Note: the PDK is modified. The flow below ran on IHP SG13G2 with a modified .lib file, in which the cells' delays, pin capacitances and power were randomly rescaled. The results are therefore not those of the original IHP SG13G2. The other PDK files (.lef, .gds, wire RC) are unchanged.

--- config.mk ---
export PLATFORM = ihp-sg13g2
export DESIGN_NAME = instr_mem_loader
export DESIGN_NICKNAME = d
export VERILOG_FILES = /design/src/rtl/instr_mem_loader.sv
export SDC_FILE = /design/constraint.sdc
export NUM_CORES = 1
export LEC_CHECK = 0
export ABC_CLOCK_PERIOD_IN_PS = 2000
export BUFFER_PORTS_ARGS = -buffer_cell sg13g2_buf_2
export CAP_MARGIN = 20
export CORE_MARGIN = 17
export CORE_UTILIZATION = 45
export DETAILED_ROUTE_END_ITERATION = 8
export GPL_TIMING_DRIVEN = 0
export LIB_FILES = /design/modified/sg13g2_stdcell_typ_1p20V_25C.lib
export PLACE_DENSITY = 0.77
export SLEW_MARGIN = 5
export SYNTH_ARGS = -nofsm -noshare
export SYNTH_HDL_FRONTEND = slang
export SYNTH_SLANG_ARGS = --single-unit
--- constraint.sdc ---
create_clock -name clk -period 2 [get_ports clk]
set_clock_uncertainty 0.1 [all_clocks]
set_input_delay 0.5 -clock clk [delete_from_list [all_inputs] [get_ports clk]]
set_output_delay 0.5 -clock clk [all_outputs]
set_load 0.01 [all_outputs]
--- src/rtl/instr_mem_loader.sv ---
// Streams 32-bit instruction words into a byte-wide, big-endian instruction memory
// and keeps the core in reset until a program image has loaded without error.
module instr_mem_loader #(
    parameter int MEM_SIZE = 2048,
    parameter int ADDR_W   = 32,
    parameter int LEN_W    = 16
) (
    input  logic              clk,
    input  logic              rst,
    input  logic              load_start,
    input  logic [ADDR_W-1:0] start_addr,
    input  logic [LEN_W-1:0]  load_len,
    input  logic              in_valid,
    input  logic [31:0]       in_data,
    output logic              in_ready,
    output logic              mem_we,
    output logic [ADDR_W-1:0] mem_addr,
    output logic [7:0]        mem_wdata,
    output logic              busy,
    output logic              cpu_hold,
    output logic              done,
    output logic              err,
    output logic [LEN_W-1:0]  words_loaded
);

    typedef enum logic [2:0] {
        IDLE,
        CHECK,
        WAIT_WORD,
        WRITE,
        FIN
    } state_t;

    state_t            state;
    state_t            state_next;
    logic [ADDR_W-1:0] addr_reg;
    logic [LEN_W-1:0]  remaining;
    logic [LEN_W-1:0]  word_count;
    logic [31:0]       word_reg;
    logic [1:0]        bidx;
    logic              err_reg;
    logic              hold_reg;
    logic              set_err;
    logic              out_of_bounds;
    logic [ADDR_W:0]   last_byte;

    // One extra bit so a word near the top of the address space cannot wrap past the check.
    assign last_byte     = {1'b0, addr_reg} + (ADDR_W+1)'(3);
    assign out_of_bounds = last_byte > (ADDR_W+1)'(MEM_SIZE - 1);

    always_ff @(posedge clk) begin
        if (!rst) begin
            state <= IDLE;
        end else begin
            state <= state_next;
        end
    end

    always_comb begin
        state_next = state;
        in_ready   = 1'b0;
        mem_we     = 1'b0;
        mem_addr   = '0;
        mem_wdata  = 8'h00;
        busy       = 1'b0;
        done       = 1'b0;
        set_err    = 1'b0;
        case (state)
            IDLE: begin
                if (load_start) begin
                    state_next = CHECK;
                end
            end
            CHECK: begin
                busy = 1'b1;
                if (addr_reg[1:0] != 2'b00) begin
                    set_err    = 1'b1;
                    state_next = FIN;
                end else if (remaining == '0) begin
                    state_next = FIN;
                end else begin
                    state_next = WAIT_WORD;
                end
            end
            WAIT_WORD: begin
                busy = 1'b1;
                if (out_of_bounds) begin
                    set_err    = 1'b1;
                    state_next = FIN;
                end else begin
                    in_ready = 1'b1;
                    if (in_valid) begin
                        state_next = WRITE;
                    end
                end
            end
            WRITE: begin
                busy     = 1'b1;
                mem_we   = 1'b1;
                mem_addr = addr_reg + ADDR_W'(bidx);
                case (bidx)
                    2'd0:    mem_wdata = word_reg[31:24];
                    2'd1:    mem_wdata = word_reg[23:16];
                    2'd2:    mem_wdata = word_reg[15:8];
                    default: mem_wdata = word_reg[7:0];
                endcase
                if (bidx == 2'd3) begin
                    state_next = (remaining == LEN_W'(1)) ? FIN : WAIT_WORD;
                end
            end
            FIN: begin
                done       = 1'b1;
                state_next = IDLE;
            end
            default: begin
                state_next = IDLE;
            end
        endcase
    end

    always_ff @(posedge clk) begin
        if (!rst) begin
            addr_reg   <= '0;
            remaining  <= '0;
            word_count <= '0;
            word_reg   <= '0;
            bidx       <= 2'd0;
            err_reg    <= 1'b0;
            hold_reg   <= 1'b1;
        end else begin
            if (set_err) begin
                err_reg <= 1'b1;
            end
            case (state)
                IDLE: begin
                    if (load_start) begin
                        addr_reg   <= start_addr;
                        remaining  <= load_len;
                        err_reg    <= 1'b0;
                        word_count <= '0;
                        hold_reg   <= 1'b1;
                    end
                end
                WAIT_WORD: begin
                    if (in_ready && in_valid) begin
                        word_reg <= in_data;
                        bidx     <= 2'd0;
                    end
                end
                WRITE: begin
                    bidx <= bidx + 2'd1;
                    if (bidx == 2'd3) begin
                        addr_reg   <= addr_reg + ADDR_W'(4);
                        remaining  <= remaining - LEN_W'(1);
                        word_count <= word_count + LEN_W'(1);
                    end
                end
                FIN: begin
                    hold_reg <= err_reg;
                end
                default: begin
                end
            endcase
        end
    end

    // The core is released during the FIN cycle itself, not one cycle later.
    assign cpu_hold     = hold_reg & ~((state == FIN) & ~err_reg);
    assign err          = err_reg;
    assign words_loaded = word_count;

endmodule
--- ihp-sg13g2_excerpts/config.mk ---
# Some lines of ihp-sg13g2/config.mk
# The design's config.mk overrides what is set with ?=.
export DONT_USE_CELLS += \
sg13g2_lgcp_1 \
sg13g2_sighold \
sg13g2_slgcp_1 \
sg13g2_dfrbp_2
export CORE_MARGIN ?= 17.5
export PLACE_DENSITY ?= 0.65
export MIN_ROUTING_LAYER    ?= Metal2
export MAX_ROUTING_LAYER    ?= Metal5
--- ihp-sg13g2_excerpts/tech.lef ---
# Some lines of ihp-sg13g2/lef/sg13g2_tech.lef
LAYER Metal1
  TYPE ROUTING ;
  DIRECTION HORIZONTAL ;
  PITCH 0.42 ;
  WIDTH 0.16 ;
END Metal1
LAYER Metal2
  TYPE ROUTING ;
  DIRECTION VERTICAL ;
  PITCH 0.48 ;
  WIDTH 0.20 ;
END Metal2
LAYER Metal3
  TYPE ROUTING ;
  DIRECTION HORIZONTAL ;
  PITCH 0.42 ;
  WIDTH 0.20 ;
END Metal3
LAYER Metal4
  TYPE ROUTING ;
  DIRECTION VERTICAL ;
  PITCH 0.48 ;
  WIDTH 0.20 ;
END Metal4
LAYER Metal5
  TYPE ROUTING ;
  DIRECTION HORIZONTAL ;
  PITCH 0.42 ;
  WIDTH 0.20 ;
END Metal5
# Some lines of ihp-sg13g2/lef/sg13g2_stdcell.lef
SITE CoreSite
  CLASS CORE ;
  SIZE 0.48 BY 3.78 ;
END CoreSite
--- ihp-sg13g2_excerpts/setRC.tcl ---
# Some lines of ihp-sg13g2/setRC.tcl
# Resistance in kohm and capacitance in pF, per um of wire. Final timing uses extracted values instead.
set_layer_rc -layer Metal2 -resistance 2.53519E-03 -capacitance 1.69121E-04
set_layer_rc -layer Metal3 -resistance 1.54329E-03 -capacitance 1.82832E-04
set_layer_rc -layer Metal4 -resistance 6.31424E-04 -capacitance 1.66454E-04
set_layer_rc -layer Metal5 -resistance 6.84051E-04 -capacitance 8.57431E-05
set_wire_rc -signal -resistance 2.07259E-03 -capacitance 1.73072E-04
set_wire_rc -clock -resistance 2.48603E-03 -capacitance 1.44812E-04
--- ihp-sg13g2_excerpts/modified/cells.lib ---
/* Modified .lib (not the original IHP SG13G2 values) */
/* Excerpt of the modified library that the flow read. Cells: for some kinds of gate, the type with
   the most instances after synthesis of the first run. Some cells of the worst setup path after
   synthesis of the first run are included. Delay tables are given for some arcs of that path, cut
   to the rows and columns near its slews and loads. Of an arc's conditions, only those that set its
   delay on the path are kept. Further tables are examples, with their first few index points only.
   Everything else is left out. */
/* /design/modified/sg13g2_stdcell_typ_1p20V_25C.lib (modified) */
library (sg13g2_stdcell_typ_1p20V_25C) {
  delay_model : table_lookup;
  capacitive_load_unit (1,pf);
  leakage_power_unit : "1pW";
  time_unit : "1ns";
  voltage_unit : "1V";
  input_threshold_pct_fall : 50;
  input_threshold_pct_rise : 50;
  nom_voltage : 1.2;
  output_threshold_pct_fall : 50;
  output_threshold_pct_rise : 50;
  slew_lower_threshold_pct_fall : 20;
  slew_lower_threshold_pct_rise : 20;
  slew_upper_threshold_pct_fall : 80;
  slew_upper_threshold_pct_rise : 80;
  power_lut_template (POWER_7x7ds1) {
    variable_1 : input_transition_time;
    variable_2 : total_output_net_capacitance;
  }
  lu_table_template (TIMING_DELAY_7x7ds1) {
    variable_1 : input_net_transition;
    variable_2 : total_output_net_capacitance;
  }
  power_lut_template (passive_POWER_7x1ds1) {
    variable_1 : input_transition_time;
  }
  cell (sg13g2_a21o_1) {
    area : 12.7008;
    pin (X) {
      direction : "output";
      function : "((A1*A2)+B1)";
      timing () {
        related_pin : "A2";
        timing_sense : positive_unate;
        timing_type : combinational;
        when : "!B1";
        cell_fall (TIMING_DELAY_7x7ds1) {
          index_1 ("0.0186, 0.0966");
          index_2 ("0.001, 0.0234, 0.039");
          values ( \
            "0.0824535, 0.135327, 0.164995", \
            "0.108079, 0.161492, 0.191109" \
          );
        }
      }
    }
    pin (A1) {
      direction : "input";
      capacitance : 0.00288063;
    }
    pin (A2) {
      direction : "input";
      capacitance : 0.00297578;
    }
    pin (B1) {
      direction : "input";
      capacitance : 0.00278953;
    }
  }
  cell (sg13g2_a221oi_1) {
    area : 14.5152;
    cell_leakage_power : 72.6138;
    pin (Y) {
      direction : "output";
      function : "!((A1*A2)+(B1*B2)+C1)";
    }
    pin (A1) {
      direction : "input";
      capacitance : 0.00314454;
    }
    pin (A2) {
      direction : "input";
      capacitance : 0.00318262;
    }
    pin (B1) {
      direction : "input";
      capacitance : 0.0031;
    }
    pin (B2) {
      direction : "input";
      capacitance : 0.00320183;
    }
    pin (C1) {
      direction : "input";
      capacitance : 0.00302725;
    }
  }
  cell (sg13g2_and2_1) {
    area : 9.072;
    cell_leakage_power : 97.7031;
    pin (X) {
      direction : "output";
      function : "(A*B)";
    }
    pin (A) {
      direction : "input";
      capacitance : 0.00272054;
    }
    pin (B) {
      direction : "input";
      capacitance : 0.00271365;
    }
  }
  cell (sg13g2_and3_2) {
    area : 12.7008;
    pin (X) {
      direction : "output";
      function : "(A*B*C)";
      timing () {
        related_pin : "A";
        timing_sense : positive_unate;
        timing_type : combinational;
        cell_rise (TIMING_DELAY_7x7ds1) {
          index_1 ("0.0186, 0.0966, 0.174");
          index_2 ("0.001, 0.0468");
          values ( \
            "0.104215, 0.186594", \
            "0.136418, 0.219418", \
            "0.161959, 0.246412" \
          );
        }
      }
    }
    pin (A) {
      direction : "input";
      capacitance : 0.00273327;
    }
    pin (B) {
      direction : "input";
      capacitance : 0.00270064;
    }
    pin (C) {
      direction : "input";
      capacitance : 0.00270479;
    }
  }
  cell (sg13g2_buf_1) {
    area : 7.2576;
    cell_leakage_power : 88.2536;
    pin (X) {
      direction : "output";
      function : "A";
      timing () {
        related_pin : "A";
        timing_sense : positive_unate;
        timing_type : combinational;
        cell_rise (TIMING_DELAY_7x7ds1) {
          index_1 ("0.0186, 0.0966");
          index_2 ("0.001, 0.0234, 0.039, 0.0648");
          values ( \
            "0.0273355, 0.0634233, 0.0873901, 0.12695", \
            "0.0456359, 0.0820754, 0.106081, 0.14558" \
          );
        }
      }
    }
    pin (A) {
      direction : "input";
      capacitance : 0.00208232;
    }
  }
  cell (sg13g2_dfrbpq_1) {
    area : 48.9888;
    cell_leakage_power : 331.835;
    pin (Q) {
      direction : "output";
      function : "IQ";
      timing () {
        related_pin : "CLK";
        timing_sense : non_unate;
        timing_type : rising_edge;
        cell_rise (TIMING_DELAY_7x7ds1) {
          index_1 ("0.0186, 0.0966");
          index_2 ("0.001, 0.0234");
          values ( \
            "0.114108, 0.161736", \
            "0.141535, 0.189582" \
          );
        }
      }
    }
    pin (CLK) {
      direction : "input";
      capacitance : 0.00324053;
      internal_power () {
        rise_power (passive_POWER_7x1ds1) {
          index_1 ("0.0186, 0.0966, 0.174");
          values ( \
            "0.0132562, 0.0127926, 0.0128243" \
          );
        }
      }
    }
    pin (D) {
      direction : "input";
      capacitance : 0.00166096;
    }
    pin (RESET_B) {
      direction : "input";
      capacitance : 0.00595139;
    }
    ff (IQ,IQN) {
      clear : "RESET_B'";
      clocked_on : "CLK";
      next_state : "D";
    }
  }
  cell (sg13g2_inv_1) {
    area : 5.4432;
    cell_leakage_power : 40.322;
    pin (Y) {
      direction : "output";
      function : "!(A)";
      timing () {
        related_pin : "A";
        timing_sense : negative_unate;
        timing_type : combinational;
        cell_rise (TIMING_DELAY_7x7ds1) {
          index_1 ("0.0186, 0.0966, 0.174");
          index_2 ("0.001, 0.0234");
          values ( \
            "0.0143953, 0.0594278", \
            "0.0278834, 0.0891653", \
            "0.0346215, 0.112721" \
          );
        }
      }
    }
    pin (A) {
      direction : "input";
      capacitance : 0.00309685;
    }
  }
  cell (sg13g2_mux2_1) {
    area : 18.144;
    cell_leakage_power : 110.853;
    pin (X) {
      direction : "output";
      function : "(!S*A0)+(S*A1)";
      timing () {
        related_pin : "A0";
        timing_sense : positive_unate;
        timing_type : combinational;
        cell_rise (TIMING_DELAY_7x7ds1) {
          index_1 ("0.0186, 0.0966");
          index_2 ("0.001, 0.0234, 0.039");
          values ( \
            "0.0692086, 0.131073, 0.169959", \
            "0.100319, 0.162475, 0.201445" \
          );
        }
      }
      internal_power () {
        related_pin : "S";
        rise_power (POWER_7x7ds1) {
          index_1 ("0.0186, 0.0966");
          index_2 ("0.001, 0.0234");
          values ( \
            "0.0141598, 0.0147535", \
            "0.0140173, 0.0145809" \
          );
        }
      }
    }
    pin (A0) {
      direction : "input";
      capacitance : 0.00247469;
    }
    pin (A1) {
      direction : "input";
      capacitance : 0.0025673;
    }
    pin (S) {
      direction : "input";
      capacitance : 0.00449478;
    }
  }
  cell (sg13g2_nand2_1) {
    area : 7.2576;
    cell_leakage_power : 60.9342;
    pin (Y) {
      direction : "output";
      function : "!(A*B)";
      timing () {
        related_pin : "A";
        timing_sense : negative_unate;
        timing_type : combinational;
        cell_fall (TIMING_DELAY_7x7ds1) {
          index_1 ("0.0186, 0.0966, 0.174");
          index_2 ("0.001, 0.0234, 0.039");
          values ( \
            "0.0156776, 0.0645538, 0.0976992", \
            "0.0275242, 0.0861115, 0.119692", \
            "0.0342018, 0.104623, 0.140499" \
          );
        }
      }
    }
    pin (A) {
      direction : "input";
      capacitance : 0.0034054;
    }
    pin (B) {
      direction : "input";
      capacitance : 0.00351418;
    }
  }
  cell (sg13g2_nor2_1) {
    area : 7.2576;
    cell_leakage_power : 64.6803;
    pin (Y) {
      direction : "output";
      function : "!(A+B)";
      internal_power () {
        related_pin : "B";
        rise_power (POWER_7x7ds1) {
          index_1 ("0.0186, 0.0966, 0.174");
          index_2 ("0.001, 0.0234");
          values ( \
            "0.00388612, 0.00461298", \
            "0.003741, 0.00417232", \
            "0.00400908, 0.00413384" \
          );
        }
      }
    }
    pin (A) {
      direction : "input";
      capacitance : 0.0031319;
    }
    pin (B) {
      direction : "input";
      capacitance : 0.00300663;
    }
  }
  cell (sg13g2_nor4_2) {
    area : 21.7728;
    pin (Y) {
      direction : "output";
      function : "!(A+B+C+D)";
      timing () {
        related_pin : "B";
        timing_sense : negative_unate;
        timing_type : combinational;
        cell_rise (TIMING_DELAY_7x7ds1) {
          index_1 ("0.0186, 0.0966");
          index_2 ("0.001, 0.0468, 0.078");
          values ( \
            "0.0946978, 0.339276, 0.503493", \
            "0.117277, 0.363038, 0.527584" \
          );
        }
      }
    }
    pin (A) {
      direction : "input";
      capacitance : 0.00593165;
    }
    pin (B) {
      direction : "input";
      capacitance : 0.00588867;
    }
    pin (C) {
      direction : "input";
      capacitance : 0.00584222;
    }
    pin (D) {
      direction : "input";
      capacitance : 0.00569999;
    }
  }
  cell (sg13g2_o21ai_1) {
    area : 9.072;
    cell_leakage_power : 56.988;
    pin (Y) {
      direction : "output";
      function : "!((A1+A2)*B1)";
      timing () {
        related_pin : "A1";
        timing_sense : negative_unate;
        timing_type : combinational;
        cell_rise (TIMING_DELAY_7x7ds1) {
          index_1 ("0.0186, 0.0966");
          index_2 ("0.001, 0.0234, 0.039");
          values ( \
            "0.0487943, 0.163248, 0.241618", \
            "0.0696043, 0.186903, 0.265481" \
          );
        }
      }
    }
    pin (A1) {
      direction : "input";
      capacitance : 0.00313554;
    }
    pin (A2) {
      direction : "input";
      capacitance : 0.00310676;
    }
    pin (B1) {
      direction : "input";
      capacitance : 0.00298496;
    }
  }
  cell (sg13g2_or2_1) {
    area : 9.072;
    cell_leakage_power : 47.1069;
    pin (X) {
      direction : "output";
      function : "(A+B)";
      timing () {
        related_pin : "A";
        timing_sense : positive_unate;
        timing_type : combinational;
        cell_rise (TIMING_DELAY_7x7ds1) {
          index_1 ("0.0186, 0.0966");
          index_2 ("0.001, 0.0234, 0.039");
          values ( \
            "0.0310017, 0.0672876, 0.0911757", \
            "0.0514417, 0.0880154, 0.111933" \
          );
        }
      }
    }
    pin (A) {
      direction : "input";
      capacitance : 0.00249344;
    }
    pin (B) {
      direction : "input";
      capacitance : 0.00232009;
    }
  }
  cell (sg13g2_tiehi) {
    area : 7.2576;
    cell_leakage_power : 31.3557;
    pin (L_HI) {
      direction : "output";
      function : "1";
    }
  }
  cell (sg13g2_xor2_1) {
    area : 14.5152;
    cell_leakage_power : 142.309;
    pin (X) {
      direction : "output";
      function : "(A^B)";
      timing () {
        related_pin : "A";
        timing_sense : non_unate;
        timing_type : combinational;
        cell_rise (TIMING_DELAY_7x7ds1) {
          index_1 ("0.0186, 0.0966");
          index_2 ("0.001, 0.0234");
          values ( \
            "0.0440446, 0.143", \
            "0.0655047, 0.167825" \
          );
        }
      }
    }
    pin (A) {
      direction : "input";
      capacitance : 0.00580272;
    }
    pin (B) {
      direction : "input";
      capacitance : 0.00518697;
    }
  }
}
The following results are with the modified .lib, not the original.
=== The excerpt's cells in the synthesized netlist of the first run ===
{| class="wikitable"
|+ Instances and area
! library cell !! count !! total area (µm²)
|-
| nor2_1 || 117 || 849.1
|-
| dfrbpq_1 || 103 || 5045.8
|-
| buf_1 || 83 || 602.4
|-
| and2_1 || 82 || 743.9
|-
| nand2_1 || 61 || 442.7
|-
| o21ai_1 || 53 || 480.8
|-
| mux2_1 || 42 || 762.0
|-
| a221oi_1 || 32 || 464.5
|-
| xor2_1 || 24 || 348.4
|-
| inv_1 || 18 || 98.0
|-
| a21o_1 || 17 || 215.9
|-
| or2_1 || 5 || 45.4
|-
| nor4_2 || 3 || 65.3
|-
| and3_2 || 3 || 38.1
|-
| tiehi || 1 || 7.3
|-
| other types (20) || 258 || 3045.7
|-
| total || 902 || 13255.3
|}

=== Cell delays on the worst setup path before layout of the first run ===
OpenSTA, ideal clock, no wires.

* Path kind: reg-to-output
* Clock arrival at the launching flip-flop: 0.0000 ns

{| class="wikitable"
|+ Arc by arc
! library cell !! arc !! edges !! input transition (ns) !! load capacitance (pF) !! cell delay (ns) !! output arrival (ns)
|-
| dfrbpq_1 || CLK to Q || rise to rise || 0.0000 || 0.0021 || 0.1099 || 0.1099
|-
| buf_1 || A to X || rise to rise || 0.0156 || 0.0341 || 0.0792 || 0.1891
|-
| and3_2 || A to X || rise to rise || 0.0808 || 0.0021 || 0.1319 || 0.3210
|-
| buf_1 || A to X || rise to rise || 0.0308 || 0.0128 || 0.0493 || 0.3702
|-
| and4_1 || A to X || rise to rise || 0.0341 || 0.0021 || 0.1152 || 0.4854
|-
| buf_1 || A to X || rise to rise || 0.0332 || 0.0129 || 0.0500 || 0.5355
|-
| nand2_1 || A to Y || rise to fall || 0.0344 || 0.0123 || 0.0438 || 0.5792
|-
| a21o_1 || A2 to X || fall to fall || 0.0522 || 0.0059 || 0.1051 || 0.6843
|-
| nor4_2 || B to Y || fall to rise || 0.0297 || 0.0064 || 0.1268 || 0.8112
|-
| and4_1 || B to X || rise to rise || 0.1059 || 0.0100 || 0.1799 || 0.9911
|-
| nand2_1 || B to Y || rise to fall || 0.0620 || 0.0062 || 0.0374 || 1.0284
|-
| inv_1 || A to Y || fall to rise || 0.0397 || 0.0100 || 0.0379 || 1.0663
|}

* Data arrival time: 1.0663 ns
* Data required time: 1.4000 ns
* Path slack: 0.3337 ns

The following results are with the modified .lib, not the original.
==> results of run 1 <==
-- final cells by class --
type	instances	area [um^2]	share of cell area, %
Buffer	102	925	5.45
Clock buffer	26	880	5.19
Inverter	18	99.8	0.588
Multi-Input combinational cell	678	7280	42.9
Sequential cell	103	5050	29.7
Tie cell	103	748	4.41
Timing Repair Buffer	233	1990	11.7
-- worst min-delay path by stage --
| stage | to | start | depth (start not counted) |
|---|---|---|---|
| after floorplan | remaining[13] | remaining[13] | 2 |
| after CTS | remaining[6] | remaining[6] | 2 |
| after global placement | remaining[13] | remaining[13] | 2 |
| final | remaining[10] | remaining[10] | 2 |
| after global routing | remaining[14] | remaining[14] | 2 |
| after detailed placement | remaining[6] | remaining[6] | 2 |
-- where the power goes --
| part | total (W) | switching [W] | internal [W] |
|---|---|---|---|
| clock network | 0.00252 | 0.000673 | 0.00185 |
| logic | 0.00265 | 0.00138 | 0.00127 |
| registers | 0.00389 | 0.0000815 | 0.00380 |
| total | 0.00906 | 0.00213 | 0.00692 |
-- synthesized netlist by cell type --
cell type	n	area [um^2]
buf_16	2	90.7
buf_8	4	94.3
or4_1	2	29.0
nor3_1	35	318
mux4_1	8	305
buf_2	11	99.8
nand2b_1	11	99.8
nor2_2	2	21.8
o21ai_1	53	481
and4_1	10	145
tiehi	1	7.26
and2_1	82	744
nor2_1	117	849
and3_1	4	50.8
buf_1	83	602
nor4_2	3	65.3
nor2b_1	11	99.8
or3_1	2	25.4
a21oi_1	32	290
nor4_1	18	196
a21o_1	17	216
dfrbpq_1	103	5050
a221oi_1	32	464
nand3b_1	6	76.2
a22oi_1	18	195
and3_2	3	38.1
nand3_1	33	299
nand2_1	61	443
nand4_1	28	305
inv_1	18	98.0
xnor2_1	19	276
mux2_1	42	762
or2_1	5	45.4
buf_4	2	29.0
xor2_1	24	348
-- layer usage --
layer | track usage (%) | share of wire (%)
Metal2 | 27.1 | 48
Metal3 | 17.4 | 44
Metal4 | 0.136 | 7.3
Metal5 | 0 | 0.47
-- cells in the final DEF (no fill, tap or decap), types with 33 or more instances in the layout --
master      n
buf_2     169
buf_1     155
nor2_1    115
dfrbpq_1  103
tiehi     103
and2_1     82
nand2_1    60
o21ai_1    53
mux2_1     42
nand3_1    33
-- worst max-delay path, cell delays in order (launching register included) --
cell      delay (ns)
dfrbpq_1        0.12
buf_4           0.04
buf_1           0.09
nand3_1         0.06
buf_4           0.05
buf_1           0.04
nor3_2          0.17
nand2_2         0.07
a21o_1          0.11
nor4_2          0.16
and4_1          0.20
nand2_1         0.05
inv_1           0.03
buf_2           0.05
-- repair_timing --
action | CTS | global route
setup endpoints to repair | 8 | 8
pin swaps | 4 | 14
setup buffers | 6 | 17
gates resized for setup | 5 | 20
-- cells by family after synthesis --
family,Yosys count,share of synthesized area [%]
other cells,1,0.0548
compound gates,152,12.4
simple gates,433,29.0
xor+xnor,43,4.71
mux,50,8.05
flops,103,38.1
buf+inv,120,7.65
-- per-stage QoR --
step	setup WS (ns)	instance area (um^2)	utilization [%]	setup TNS, ns
5_1_grt	-0.0607	17000	59.7	-0.0607
6_report	0.0176	17000	59.7	0
3_5_place_dp	0.0360	15800	55.5	0
4_1_cts	-0.0283	16700	58.9	-0.0283
3_3_place_gp	0.122	15300	53.8	0
2_1_floorplan	0.334	14000	-	0
==> flow_metrics.env, run 1 <==
export IMPL_area_delta_synth_final_pct=28.0
export IMPL_status="finished with violations"
export IMPL_synth_avg_cell_area_um2=14.7
export IMPL_die_h_um=206
export IMPL_dp_hpwl_mm=28.1
export IMPL_ant_nets=0
export IMPL_tightest_slew_ns=0.387
export IMPL_timing_hold_ws_ns=0.138
export IMPL_yosys_warnings=1
export IMPL_num_io_pins=146
export IMPL_port_buffers=144
export IMPL_finalCritPeriodShare_pct=99.1
export IMPL_cts_sinks=103
export IMPL_cts_hold_buf=0
export IMPL_core_area_um2=28400
export IMPL_wl_metal2_mm=17.1
export IMPL_hp_class="reg2reg"
export IMPL_finalSetupViolations=0
export IMPL_required_ns=1.40
export IMPL_critPathKind="reg2out"
export IMPL_clk_latency_ns=0.15
export IMPL_cp_max_fo=8
export IMPL_vdd_drop_max_v=0.0163
export IMPL_violations="max-fanout violations"
export IMPL_slew_headroom_pct=84.6
export IMPL_syn_inst=902
export IMPL_setup_worst_path_start="addr_reg[20]"
export IMPL_end_kind="primary output"
export IMPL_dr_pass1_iters=5
export IMPL_grt_max_degree=17
export IMPL_fin_cells=1263
export IMPL_min_period_ns=1.98
export IMPL_vias=7800
export IMPL_grt_util_all_layers_pct=10.9
export IMPL_post_synth_instance_area_um2=13300
export IMPL_pwr_density_cell_nw_per_um2=534
export IMPL_grt_pass1_vias=7524
export IMPL_final_hold_viol_count=0
export IMPL_total_power_w=0.00906
export IMPL_fillers=1576
export IMPL_clk_path_buf_depth=2
export IMPL_rows=44
export IMPL_reg2reg_to="word_reg[10]"
export IMPL_dr_wl_metal3_mm=15.6
export IMPL_drive_gt1_share_pct=18.0
export IMPL_ys_seq_area_share_pct=38.1
export IMPL_grt_pass1_wl_mm=52.5
export IMPL_r2r_start="addr_reg[20]"
export IMPL_fmax_mhz=504
export IMPL_maxCapViolCount=0
export IMPL_ff2ff_setup_slack_ns=0.28
export IMPL_ys_types=35
export IMPL_n_antenna_cell=0
export IMPL_avgViaCountPerCell=6.18
export IMPL_cts_buffers=17
export IMPL_slew_viol_final=0
export IMPL_globalRouteOverflowTotal=0
export IMPL_p_leak_nw=467
export IMPL_wl_per_cell_um=28.1
export IMPL_reg2reg_depth=16
export IMPL_cts_root_buf="buf_8"
export IMPL_dp_cells=1214
export IMPL_clkTransAtPathRegs_ns=0.01
export IMPL_dieArea_um2=42300
export IMPL_postRouteWirelength_mm=35.4
export IMPL_cts_tree="built"
export IMPL_n_tap_cell=0
export IMPL_gp_congestion=0.504
export IMPL_route_metal4_wl_mm=2.60
export IMPL_ys_ff_latch=103
export IMPL_drt_drc_violations_left=0
export IMPL_endpoint="in_ready"
export IMPL_start_util_pct=46.6
export IMPL_nNetsFinal=1340
export IMPL_antenna_found_initial=0
export IMPL_drv_fanout=1
export IMPL_die_w_um=206
export IMPL_rsz0062_at_grt="true"
export IMPL_htreeDepth=4
export IMPL_drt_iter0_drc=687
export IMPL_start_kind="flip-flop"
export IMPL_arrival_ns=1.38
Note: power is estimated with default switching activity, not from simulation.
==> run 2: changes to the inputs <==
Settings changed: CORE_UTILIZATION 45 to 57, PLACE_DENSITY 0.77 to 0.82.
The following results are with the modified .lib, not the original.
==> run 2 against run 1 <==
Against the previous run:
- clock power is essentially flat
- worst setup slack gained 0.0080 ns
- the flow still finishes with violations (max-fanout violations)
- hold slack got worse by 0.0037 ns
- critical path depth did not move
- non-clock buffer count is 6 lower
- wire length decreased by 2.0%
- cell count decreased by 0.48%
- count of clock-buffer cells in the layout unchanged
- maximum frequency is 0.40% higher
==> flow_metrics.env, run 2 (synthesis results as in run 1) <==
export IMPL_status="finished with violations"
export IMPL_violations="max-fanout violations"
export IMPL_area_delta_synth_final_pct=27.7
export IMPL_cts_hold_buf=0
export IMPL_grt_max_degree=17
export IMPL_nNetsFinal=1334
export IMPL_cts_root_buf="buf_8"
export IMPL_vias=7742
export IMPL_final_common_cell="buf_2"
export IMPL_required_ns=1.40
export IMPL_port_buffers=144
export IMPL_post_dp_cell_area_um2=15800
export IMPL_finalSetupViolations=0
export IMPL_drive_gt1_share_pct=17.9
export IMPL_die_h_um=187
export IMPL_rsz0062_at_grt="true"
export IMPL_reg2reg_depth=15
export IMPL_tightest_slew_ns=0.490
export IMPL_timing_hold_ws_ns=0.134
export IMPL_core_area_um2=22400
export IMPL_dr_pass1_iters=5
export IMPL_end_kind="primary output"
export IMPL_critPathKind="reg2out"
export IMPL_vdd_drop_max_v=0.0136
export IMPL_maxCapViolCount=0
export IMPL_avgViaCountPerCell=6.16
export IMPL_n_antenna_cell=0
export IMPL_cp_max_fo=8
export IMPL_antenna_found_initial=0
export IMPL_wl_per_cell_um=27.6
export IMPL_min_path_cells=2
export IMPL_clkTransAtPathRegs_ns=0.01
export IMPL_globalRouteOverflowTotal=0
export IMPL_dp_cells=1214
export IMPL_grt_pass1_wl_mm=52.0
export IMPL_postRouteWirelength_mm=34.7
export IMPL_rows=39
export IMPL_slew_viol_final=0
export IMPL_arrival_ns=1.37
export IMPL_finalCritPeriodShare_pct=98.7
export IMPL_drt_drc_violations_left=0
export IMPL_hp_class="reg2reg"
export IMPL_cts_sinks=103
export IMPL_fin_area_um2=16900
export IMPL_dieArea_um2=34800
export IMPL_drt_iter0_drc=791
export IMPL_setup_ws_ns=0.0255
export IMPL_cts_tree="built"
export IMPL_fillers=1034
export IMPL_cts_buffers=17
export IMPL_die_w_um=187
export IMPL_grt_pass1_vias=7618
export IMPL_slew_headroom_pct=80.5
export IMPL_setup_worst_path_start="addr_reg[14]"
export IMPL_n_tap_cell=0
export IMPL_dp_slack_ns=0.0134
export IMPL_htreeDepth=4
export IMPL_drv_fanout=1
export IMPL_pwr_density_cell_nw_per_um2=534
export IMPL_fmax_mhz=506
export IMPL_clk_path_buf_depth=2
export IMPL_grt_util_all_layers_pct=13.2
export IMPL_min_period_ns=1.97
export IMPL_clk_latency_ns=0.15
export IMPL_r2r_start="addr_reg[14]"
export IMPL_start_util_pct=59.1
export IMPL_final_cell_mix="buf_2, buf_1, nor2_1"
export IMPL_final_hold_viol_count=0
export IMPL_fin_cells=1257
export IMPL_start_kind="flip-flop"
export IMPL_ant_nets=0
export IMPL_num_io_pins=146
export IMPL_p_leak_nw=275
export IMPL_dp_hpwl_mm=27.0
export IMPL_gp_congestion=0.518
export IMPL_worstHoldStart="remaining[8]"
-- run 2: cell types whose count changed in the layout (fill, tap and decap cells not counted) --
| cell | change |
|---|---|
| buf_1 | -3 |
| buf_2 | -3 |
| nand2_1 | -1 |
| nand2_2 | +1 |
-- run 2: per-layer routing --
metal   routed length (um)  track usage [%]
Metal5                 400            0.195
Metal4                2730            0.695
Metal3               15100             21.0
Metal2               16500             31.9
-- run 2: final timing paths --
path	slack [ns]	end
worst max-delay path	0.03	in_ready
worst min-delay path	0.13	remaining[8]
worst max register to register	0.28	word_reg[28]
worst min register to register	0.13	remaining[8]
-- run 2: critical path, cell delays in order (launching register included) --
cell	delay, ns
dfrbpq_1	0.13
buf_8	0.04
buf_2	0.06
nand4_1	0.06
buf_1	0.06
buf_2	0.07
or4_1	0.14
o21ai_1	0.09
nand4_1	0.06
a221oi_1	0.19
and4_1	0.21
nand2_2	0.04
inv_1	0.03
buf_2	0.04
-- run 2: report_power, final --
part	switching [W]	internal, W
combinational	0.00138	0.00125
sequential	0.0000832	0.00381
clock	0.000654	0.00185
total	0.00212	0.00691
-- run 2: final cells by class --
type	instances	area, um^2	share of cell area (%)
clock buffers	26	880	5.20
multi-input cells	678	7280	43.0
inverters	18	99.8	0.590
flip-flops and latches	103	5050	29.8
repair buffers	227	1940	11.5
plain buffers	102	927	5.48
tie cells	103	748	4.42
-- run 2: metrics by stage --
stage          utilization [%]  setup TNS, ns  power [W]
2_1_floorplan                -              0    0.00565
3_3_place_gp              68.2              0    0.00619
3_5_place_dp              70.4              0    0.00639
4_1_cts                   74.6        -0.0216    0.00893
5_1_grt                   75.4        -0.0645    0.00935
6_report                  75.4              0    0.00903
-- run 2: repair_timing --
item,CTS,global route
gates resized for setup,7,21
setup buffers,5,12
pin swaps,7,13
endpoints found under the setup margin,8,9
gates cloned,0,0
==> run 3: changes to the inputs <==
Settings changed: BUFFER_PORTS_ARGS -buffer_cell sg13g2_buf_2 to default, DONT_BUFFER_PORTS from default to 1, PLACE_DENSITY 0.82 to 0.74.
The following results are with the modified .lib, not the original.
==> run 3 against run 2 <==
Against the previous run:
- the flow still finishes with violations (max-fanout violations)
- count of clock-buffer cells in the layout did not move
- critical path depth fell by 2
- global-route usage fell by 0.074 points
- sequential cell count did not move
- design area fell by 8.1%
- sequential power barely moved
- clock power barely moved
- power fell by 1.5%
- non-clock buffer count fell by 150
- worst setup slack got worse by 0.0049 ns
- cell count fell by 12%
- wire length fell by 2.3%
- largest cell class unchanged
- largest power group unchanged
==> flow_metrics.env, run 3 (synthesis results as in run 1) <==
export IMPL_status="finished with violations"
export IMPL_violations="max-fanout violations"
export IMPL_gp_congestion=0.509
export IMPL_clk_path_buf_depth=2
export IMPL_start_util_pct=59.1
export IMPL_dr_wl_metal3_mm=15.5
export IMPL_cp_max_fo=8
export IMPL_tightest_slew_ns=0.484
export IMPL_power_switching_w=0.00210
export IMPL_slew_viol_final=0
export IMPL_critPathKind="reg2out"
export IMPL_vias=7169
export IMPL_path_buf_inv=4
export IMPL_grt_pass1_wl_mm=50.8
export IMPL_required_ns=1.40
export IMPL_vdd_drop_max_v=0.0153
export IMPL_ant_nets=0
export IMPL_rsz0062_at_grt="true"
export IMPL_pwr_share_seq_pct=43.7
export IMPL_cts_buffers=17
export IMPL_end_kind="primary output"
export IMPL_slowest_delay_ns=0.21
export IMPL_cts_root_buf="buf_8"
export IMPL_htreeDepth=4
export IMPL_hp_class="reg2reg"
export IMPL_fin_cells=1107
export IMPL_critPathSlowestCell="and4_1"
export IMPL_start_kind="flip-flop"
export IMPL_grt_util_all_layers_pct=13.1
export IMPL_drive_gt1_share_pct=6.96
export IMPL_dr_pass1_iters=5
export IMPL_postRouteWirelength_mm=33.9
export IMPL_finalCritPeriodShare_pct=99.0
export IMPL_num_io_pins=146
export IMPL_n_tap_cell=0
export IMPL_r2r_start="addr_reg[7]"
export IMPL_final_cell_mix="buf_1, nor2_1, dfrbpq_1, tiehi, and2_1"
export IMPL_area_delta_synth_final_pct=17.3
export IMPL_drt_iter0_drc=655
export IMPL_antenna_found_initial=0
export IMPL_die_h_um=187
export IMPL_final_util_pct=69.3
export IMPL_n_antenna_cell=0
export IMPL_min_period_ns=1.98
export IMPL_arrival_ns=1.38
export IMPL_clk_latency_ns=0.15
export IMPL_final_hold_viol_count=0
export IMPL_rows=39
export IMPL_finalSetupViolations=0
export IMPL_dp_hpwl_mm=26.8
export IMPL_cts_hold_buf=0
export IMPL_comb_power_share_pct=28.0
export IMPL_drt_drc_violations_left=0
export IMPL_maxCapViolCount=0
export IMPL_clkPwrFrac_pct=28.3
export IMPL_cts_sinks=103
export IMPL_pwr_density_cell_nw_per_um2=572
export IMPL_fmax_mhz=505
export IMPL_dp_cells=1070
export IMPL_globalRouteOverflowTotal=0
export IMPL_p_leak_nw=298
export IMPL_drv_fanout=1
export IMPL_slew_headroom_pct=80.7
export IMPL_die_w_um=187
export IMPL_avgViaCountPerCell=6.48
export IMPL_switching_share_pct=23.6
export IMPL_port_buffers=0
export IMPL_cpLargestDelayFamily="simple AND/OR/NAND/NOR gates"
export IMPL_nNetsFinal=1184
export IMPL_worstHoldStart="remaining[4]"
export IMPL_core_area_um2=22400
export IMPL_wl_per_cell_um=30.7
export IMPL_clkTransAtPathRegs_ns=0.02
export IMPL_wl_metal2_mm=16.2
export IMPL_crit_top_cell="buf_2"
export IMPL_grt_max_degree=17
export IMPL_route_metal4_wl_mm=2.12
export IMPL_setup_worst_path_start="addr_reg[7]"
export IMPL_final_common_cell="buf_1"
export IMPL_grt_pass1_vias=7096
export IMPL_crit_chain="buf_2 > buf_2 > and3_2 > and4_1 > buf_2 > nand2_2 > a21o_1 > nor4_2 > and4_1 > nand2_1 > inv_2"
export IMPL_dieArea_um2=34800
export IMPL_cts_tree="built"
export IMPL_cell_internal_pwr_w=0.00680
-- run 3: cell type report --
| class | count | area [um^2] |
|---|---|---|
| multi-input combinational | 678 | 7260 |
| clock buffer | 26 | 880 |
| buffer | 102 | 925 |
| inverter | 18 | 102 |
| fill | 1142 | 6890 |
| tie | 103 | 748 |
| timing repair buffer | 77 | 581 |
| sequential | 103 | 5050 |
-- run 3: timing repair --
action / 4_1_cts / 5_1_grt
setup buffers: 6 / 5
endpoints found under the setup margin: 7 / 8
resized for setup: 8 / 16
pin swaps: 6 / 8
cloned: 0 / 0
-- run 3: tightest hold or removal path, delay by kind of cell, from the launching register on --
| family | cells | cell delay [ns] |
|---|---|---|
| AO/OA/AOI/OAI | 1 | 0.05 |
| flip-flops | 1 | 0.13 |
| AND/OR/NAND/NOR | 1 | 0.03 |
-- run 3: final timing paths --
path	to	slack [ns]	cells after the start
hold reg to reg	remaining[4]	0.13	2
setup / recovery	in_ready	0.02	11
hold / removal	remaining[4]	0.13	2
setup reg to reg	word_reg[25]	0.27	15
-- run 3: metal layers --
| layer | global-route usage [%] | share of wire, % |
|---|---|---|
| Metal3 | 21.2 | 46 |
| Metal5 | 0 | 0.34 |
| Metal2 | 31.4 | 48 |
| Metal4 | 0.760 | 6.3 |
-- run 3: stage by stage --
stage                     setup WS (ns)  hold WS [ns]  setup TNS [ns]  instance area [um^2]  power [W]
after floorplan                   0.334         0.110               0                 14000    0.00565
after global placement            0.114         0.131               0                 14000    0.00609
after detailed placement         0.0295         0.133               0                 14500    0.00628
after CTS                       0.00200         0.136               0                 15400    0.00883
after global routing            -0.0357         0.147         -0.0545                 15500    0.00919
final                            0.0207         0.134               0                 15500    0.00890
-- run 3: power by group through the flow --
stage	combinational, W	sequential [W]	clock (W)
after floorplan	0.00177	0.00388	0
after global placement	0.00220	0.00390	0
after detailed placement	0.00237	0.00390	0
after CTS	0.00240	0.00389	0.00254
after global routing	0.00267	0.00390	0.00261
final	0.00249	0.00389	0.00252
